### src/rtl/m_issue_ctrl.sv
// Issues one M-extension instruction to a coprocessor and returns its result to the core.
// Optional WAIT-state timeout is compiled in with `define M_ISSUE_TIMEOUT_EN.
module m_issue_ctrl #(
    parameter int unsigned TIMEOUT_CYCLES = 64
) (
    input  logic        clk,
    input  logic        reset,
    input  logic        req_valid,
    output logic        req_ready,
    input  logic [31:0] req_insn,
    input  logic [31:0] req_rs1,
    input  logic [31:0] req_rs2,
    output logic        valid,
    output logic [31:0] instruction,
    output logic [31:0] rs1,
    output logic [31:0] rs2,
    input  logic        wr,
    input  logic [31:0] rd,
    input  logic        busy,
    input  logic        ready,
    output logic        resp_valid,
    output logic [31:0] resp_data,
    output logic        resp_err,
    input  logic        resp_ready
);

    typedef enum logic [1:0] {IDLE, ISSUE, WAIT, RESP} state_t;

    state_t      state_q, state_d;
    logic [31:0] insn_q, rs1_q, rs2_q;
    logic [31:0] resp_data_q;
    logic        resp_err_q;
    logic        is_m;
    logic        timeout_hit;
    logic        unused_ok;

    // busy is advisory only; it never steers the sequencer
    assign unused_ok = busy ^ (TIMEOUT_CYCLES == 0);

    // Decode runs on the captured word, so the ISSUE cycle doubles as the decode cycle
    assign is_m = (insn_q[6:0] == 7'h33) && (insn_q[31:25] == 7'h01);

`ifdef M_ISSUE_TIMEOUT_EN
    localparam logic [7:0] CNT_LAST = 8'(TIMEOUT_CYCLES - 1);
    logic [7:0] wait_cnt;

    always_ff @(posedge clk or posedge reset) begin
        if (reset) begin
            wait_cnt <= 8'd0;
        end else if (state_q == ISSUE) begin
            wait_cnt <= 8'd0;
        end else if (state_q == WAIT) begin
            wait_cnt <= wait_cnt + 8'd1;
        end
    end

    assign timeout_hit = (state_q == WAIT) && (wait_cnt == CNT_LAST);
`else
    assign timeout_hit = 1'b0;
`endif

    always_comb begin
        state_d = state_q;
        case (state_q)
            IDLE:  if (req_valid) state_d = ISSUE;
            ISSUE: state_d = is_m ? WAIT : RESP;
            WAIT:  if (ready || timeout_hit) state_d = RESP;
            RESP:  if (resp_ready) state_d = IDLE;
            default: state_d = IDLE;
        endcase
    end

    always_ff @(posedge clk or posedge reset) begin
        if (reset) begin
            state_q     <= IDLE;
            insn_q      <= 32'd0;
            rs1_q       <= 32'd0;
            rs2_q       <= 32'd0;
            resp_data_q <= 32'd0;
            resp_err_q  <= 1'b0;
        end else begin
            state_q <= state_d;
            if (state_q == IDLE && req_valid) begin
                insn_q <= req_insn;
                rs1_q  <= req_rs1;
                rs2_q  <= req_rs2;
            end
            if (state_q == ISSUE && !is_m) begin
                resp_data_q <= 32'd0;
                resp_err_q  <= 1'b1;
            end
            // A result arriving on the expiry cycle takes priority over the timeout
            if (state_q == WAIT) begin
                if (ready) begin
                    resp_data_q <= rd;
                    resp_err_q  <= !wr;
                end else if (timeout_hit) begin
                    resp_data_q <= 32'd0;
                    resp_err_q  <= 1'b1;
                end
            end
        end
    end

    assign req_ready   = (state_q == IDLE);
    assign valid       = (state_q == ISSUE) && is_m;
    assign instruction = insn_q;
    assign rs1         = rs1_q;
    assign rs2         = rs2_q;
    assign resp_valid  = (state_q == RESP);
    assign resp_data   = resp_data_q;
    assign resp_err    = resp_err_q;

endmodule

### config.mk
export PLATFORM = asap7
export DESIGN_NAME = m_issue_ctrl
export DESIGN_NICKNAME = d
export VERILOG_FILES = /design/src/rtl/m_issue_ctrl.sv
export SDC_FILE = /design/constraint.sdc
export NUM_CORES = 1
export LEC_CHECK = 0
export BUFFER_PORTS_ARGS = -buffer_cell BUFx3_ASAP7_75t_R
export CORE_UTILIZATION = 30
export CORNER = BC
export DETAILED_ROUTE_END_ITERATION = 8
export GPL_ROUTABILITY_DRIVEN = 0
export PLACE_DENSITY = 0.6
export SETUP_SLACK_MARGIN = 30.0
export SLEW_MARGIN = 20
export SYNTH_ARGS = -nofsm -noshare
export SYNTH_HDL_FRONTEND = slang
export SYNTH_SLANG_ARGS = --single-unit
export TNS_END_PERCENT = 100
### constraint.sdc
# times in ps, capacitances in fF
create_clock -name clk -period 580 [get_ports clk]
set_clock_uncertainty 20 [all_clocks]
set_input_delay 116 -clock clk [delete_from_list [all_inputs] [get_ports clk]]
set_output_delay 116 -clock clk [all_outputs]
set_load 5 [all_outputs]
# [Word level (Yosys, flattened, before mapping)]
# Index checks and enable logic that the tools add are counted.
[classes] eq_ne=8 muxes=11 n_reduce_logical=8
[ops] op="32-bit two-way mux" n=3
[ops] op="2-bit one-hot mux with 4 select lines" n=1
[ops] op="7-bit by 1-bit == test with 1-bit output (second input constant)" n=1
[ops] op="7-bit by 6-bit == test with 1-bit output (second input constant)" n=1
[ops] op="2-bit two-way mux" n=3
[ops] op="2-bit == test (second input constant)" n=2
[ops] op="1-bit logical AND" n=4
[ops] op="1-bit two-way mux" n=4
[ops] op="2-bit inequality test (second input constant)" n=2
[ops] op="3-bit AND reduction" n=1
[ops] op="2-bit by 1-bit == test with 1-bit output (second input constant)" n=1
[ops] op="1-bit logical NOT" n=2
[ops] op="2-bit logical NOT" n=1
[ops] op="2-bit by 1-bit inequality test with 1-bit output (second input constant)" n=1
[word_totals] regBits=131 input_bits=135

# [Longest topological paths before layout]
[depth] depth_word=7 ltp_mapped=6 ltp_nobuf=4

# [Least setup slack after synthesis]
# Ideal clock, no wire load.
[synth_path] path_type="register -> output" start="register insn_q[28] (netlist: instruction[28])" end="output valid" arrival_time_ps=135.9 t_required_ps=444.0 slack_ps=308.1 stages_incl_launch_ff=4 cell_sequence="DFFASRHQNx1 AND4x1 AND5x1 AND5x1"
[synth_via] elab_chain_len=3
[synth_lines] item="start: declaration" line="30" rtl="logic [31:0] insn_q, rs1_q, rs2_q;"
[synth_lines] item="start signal: assignment" line="84" rtl="insn_q <= req_insn;"
[synth_lines] item="7-bit by 1-bit == test with 1-bit output" line="41" rtl="assign is_m = (insn_q[6:0] == 7'h33) && (insn_q[31:25] == 7'h01);"
[synth_lines] item="1-bit logical AND" line="41"
[synth_lines] item="1-bit logical AND" line="106" rtl="assign valid = (state_q == ISSUE) && is_m;"
[synth_lines] item="end: declaration" line="13" rtl="output logic valid,"
# No other way between the ends.

# [Worst setup path in the final report]
[layout_path] start="register state_q[1]" end="register rs1_q[20] (netlist: rs1[20])"
[layout_via] elab_chain_len=2
[layout_lines] item="start: declaration" line="29" rtl="state_t state_q, state_d;"
[layout_lines] item="start signal: assignment" line="82" rtl="state_q <= state_d;"
[layout_lines] item="2-bit logical NOT" line="83" rtl="if (state_q == IDLE && req_valid) begin"
[layout_lines] item="1-bit logical AND" line="83"
[layout_lines] item="end signal: assignment" line="85" rtl="rs1_q <= req_rs1;"
[layout_lines] item="end: declaration" line="30"
# No other way between the ends.
# A chain may end at the register's enable or synchronous reset.

==> metrics.csv <==
stage;metric;value;unit
run_status;status;finished, final reports clean;
power_and_ir_drop;p_leak;58.2;nW
worst_setup_path;crit_required;606;ps
worst_setup_path;path_cells;AND2x2, NAND2x2, BUFx6f, OA21x2;
clock_tree;cts_root_buf;BUFx4;
sta;period_share;0.641;
layout;post-route-util;0.431;
layout;final_cell_area;122;µm²
logic_synthesis;ys_ff_latch;131;
logic_synthesis;yosysTopAreaCell;DFFASRHQNx1;
power_and_ir_drop;switching_share;0.373;
power_and_ir_drop;seqPwrFrac;0.297;
sta;rsz0062_at_grt;false;
global_routing;grt_pass1_wl;3420;µm
worst_setup_path;crit_slowest_cell;NAND2x2;
global_routing;grt_pass1_vias;6119;
sta;finalSetupViolCount;0;
clock_tree;numCtsBuffers;17;
logic_synthesis;yosys.cell_types.count;21;
logic_synthesis;synth_comb_area_leader;compound AO/OA/AOI/OAI gates;
worst_setup_path;end_kind;flop;
layout;fill_cells;1484;
drt;wl_m4;296;µm
hold_path;min_path_type;flop to flop;
worst_setup_path;critPathArrivalTime;398;ps
drt;wirelength;2240;µm
drt;m3_length;935;µm
sta;slew-limit-headroom;0.265;
logic_synthesis;yosys.area_share.xor_xnor;0;
worst_setup_path;reg2reg_from;state_q[1]$_DFFE_PP0P_;
global_routing;grt_start_max_net_pins;88;
layout;seqCellArea;49.7;µm²
worst_setup_path;crit_fanout;52;
clock_tree;cts.clk_slew.worst_paths;11;ps
logic_synthesis;yosys_warnings;1;
die;num_rows;62;
sta;fin_tns_setup;0;ps
power_and_ir_drop;internal_power;1.44;mW
clock_tree;clock_sinks;131;
power_and_ir_drop;p_comb_frac;0.534;
worst_setup_path;ff2ff_setup_slack;208;ps
power_and_ir_drop;power.density;18900;mW/mm²
logic_synthesis;syn-cell-area;85.6;µm²
die;dieArea;357;µm²
logic_synthesis;synth_adder_area_share;0;
layout;finalNetCount;1094;
drt;drt-m2-wl;853;µm
clock_tree;post-cts-setup-buffers;0;
power_and_ir_drop;ir_drop;4.37;mV
die;core_area;282;µm²
drt;dr.pass1.iters;4;
sta;worst_slew_pin_slew;235;ps
worst_setup_path;cp_num_buf_inv;1;
job;maxCapViolCount;0;
clock_tree;postCtsResizedCells;0;
worst_setup_path;reg2reg_to;rs1[20]$_DFFE_PP0P_;
drt;drc_errors;0;
sta;final_hold_viol_count;0;
drt;vias_per_cell;6.09;
sta;fin_crit;372;ps
logic_synthesis;synthCells;580;
power_and_ir_drop;switchingPower;856;µW
worst_setup_path;crit_family;simple AND/OR/NAND/NOR gates;
die;start_util;0.304;
placement;placed_area;115;µm²
global_routing;overflow;0;
logic_synthesis;yosys.area.top_type_share;0.580;
drt;antenna_left;0;
layout;multiInputGateArea;26.9;µm²
hold_path;hold_end;resp_err$_DFF_PP0_;
layout;drive_above_1_share;0.456;
logic_synthesis;avgSynthCellArea;0.148;µm²
logic_synthesis;synth-simple-area-share;0.0535;
clock_tree;cts_hold_buf;0;
drt;vias;6670;
die;num_io_pins;267;
global_routing;grt.total_usage;0.0762;
placement;hpwl;1550;µm
sta;max_freq;2690;MHz
die;chipWidth;18.9;µm
layout;synthToLayoutAreaGrowth;41.9;%
logic_synthesis;synth-seq-area-share;0.580;
logic_synthesis;synth_compound_area_frac;0.260;
drt;post_drt_wl_per_cell;2.04;µm
worst_setup_path;reg2reg_depth;4;
layout;n_antenna_cell;0;
placement;numPortBuffers;265;
sta;final_max_slew_viol_count;0;
sta;whs;32.6;ps
clock_tree;clock_latency;62;ps
clock_tree;clk_path_buf_depth;2;
worst_setup_path;startpoint_type;flop;
hold_path;whs_path_depth;3;
logic_synthesis;synth.area.top_cells;DFFASRHQNx1, OA21x2, AO21x1;
worst_setup_path;path_class;flop to flop;
worst_setup_path;critPathMaxStageDelay;106;ps
power_and_ir_drop;power_frac_clock;0.169;
clock_tree;h-tree-depth;4;
hold_path;min_from;resp_err$_DFF_PP0_;
clock_tree;cts_tree;built;
drt;drt-initial-drc-count;160;
die;die_h;18.9;µm
worst reg2reg max path, stage by stage (launching register included):
cell,delay (ps)
DFFASRHQNx1,56
AND2x2,55
NAND2x2,143
BUFx6f,43
OA21x2,40
logic make-up after synthesis:
family | Yosys count
buffers and inverters | 173
other | 1
AOI/OAI and AO/OA | 226
and+or+nand+nor | 49
DFF | 131
synthesized netlist by cell type:
| cell | count |
|---|---|
| AOI21x1 | 1 |
| OA211x2 | 32 |
| TIEHIx1 | 1 |
| NAND2x2 | 1 |
| AO31x2 | 1 |
| DFFASRHQNx1 | 131 |
| AO21x1 | 96 |
| AND5x1 | 2 |
| INVx1 | 129 |
| BUFx2 | 34 |
| INVx2 | 3 |
| AND2x2 | 4 |
| NAND3x1 | 2 |
| AND4x1 | 2 |
| OR3x1 | 2 |
| NOR2x1 | 1 |
| NAND2x1 | 34 |
| OR2x2 | 1 |
| BUFx3 | 4 |
| BUFx6f | 3 |
| OA21x2 | 96 |
worst max path at each step:
stage,endpoint,slack (ps),depth (start not counted),startpoint
2_1_floorplan,instruction[0]$_DFFE_PP0P_,200,1,reset
3_3_place_gp,rs1[20]$_DFFE_PP0P_,223,4,state_q[1]$_DFFE_PP0P_
3_5_place_dp,rs1[20]$_DFFE_PP0P_,225,4,state_q[1]$_DFFE_PP0P_
4_1_cts,req_ready,209,2,state_q[1]$_DFFE_PP0P_
5_1_grt,rs1[20]$_DFFE_PP0P_,188,4,state_q[1]$_DFFE_PP0P_
6_report,rs1[20]$_DFFE_PP0P_,208,4,state_q[1]$_DFFE_PP0P_
stage by stage:
stage	setup WS [ps]	power (mW)	cells
final	208	2.30	1096
after global routing	188	2.37	1096
after CTS	209	2.31	1094
after detailed placement	225	1.92	1062
after global placement	223	1.91	1062
after floorplan	200	1.58	710
sequential cells by signal, summed over array words and instances, names as in the netlist:
signal and count:
resp_data 32, instruction 32, rs1 32, resp_err 1
state_q 2, rs2 32
power groups by stage:
| stage | clock (mW) | sequential, mW | combinational [mW] |
|---|---|---|---|
| after floorplan | 0 | 0.687 | 0.890 |
| after global placement | 0 | 0.689 | 1.23 |
| after detailed placement | 0 | 0.691 | 1.23 |
| after CTS | 0.396 | 0.684 | 1.23 |
| after global routing | 0.406 | 0.690 | 1.27 |
| final | 0.389 | 0.682 | 1.23 |
routing by layer:
layer | GRT usage | up-vias | share of wire
M2 | 0.174 | 3575 | 0.38
M6 | 0 | 0 | 0
M1 | - | 2477 | -
M7 | 0 | - | 0
M5 | 0.0374 | 0 | 0.068
M3 | 0.128 | 471 | 0.42
M4 | 0.0430 | 147 | 0.13
final cells by class:
cell class              instances  share of cell area
flip-flops and latches        131               0.409
multi-input cells             275               0.221
repair buffers                271               0.200
inverters                     132              0.0481
tie cells                     131              0.0472
clock buffers                  26              0.0418
well taps                     124              0.0298
clock inverters                 6             0.00360
placed cells by master, fill, tap and decap left out, types with 2 or more instances in the layout:
cell	count
NAND2x1	34
BUFx6f	2
OA21x2	96
NAND3x1	2
AO21x1	96
INVx1	128
OA211x2	32
AND4x1	2
BUFx12	4
AND5x1	2
BUFx8	4
TIEHIx1	131
DFFASRHQNx1	131
BUFx10	16
BUFx3	267
INVx3	7
AND2x2	4
INVx2	3
BUFx16f	2
Power figures use the tool's default switching activity.
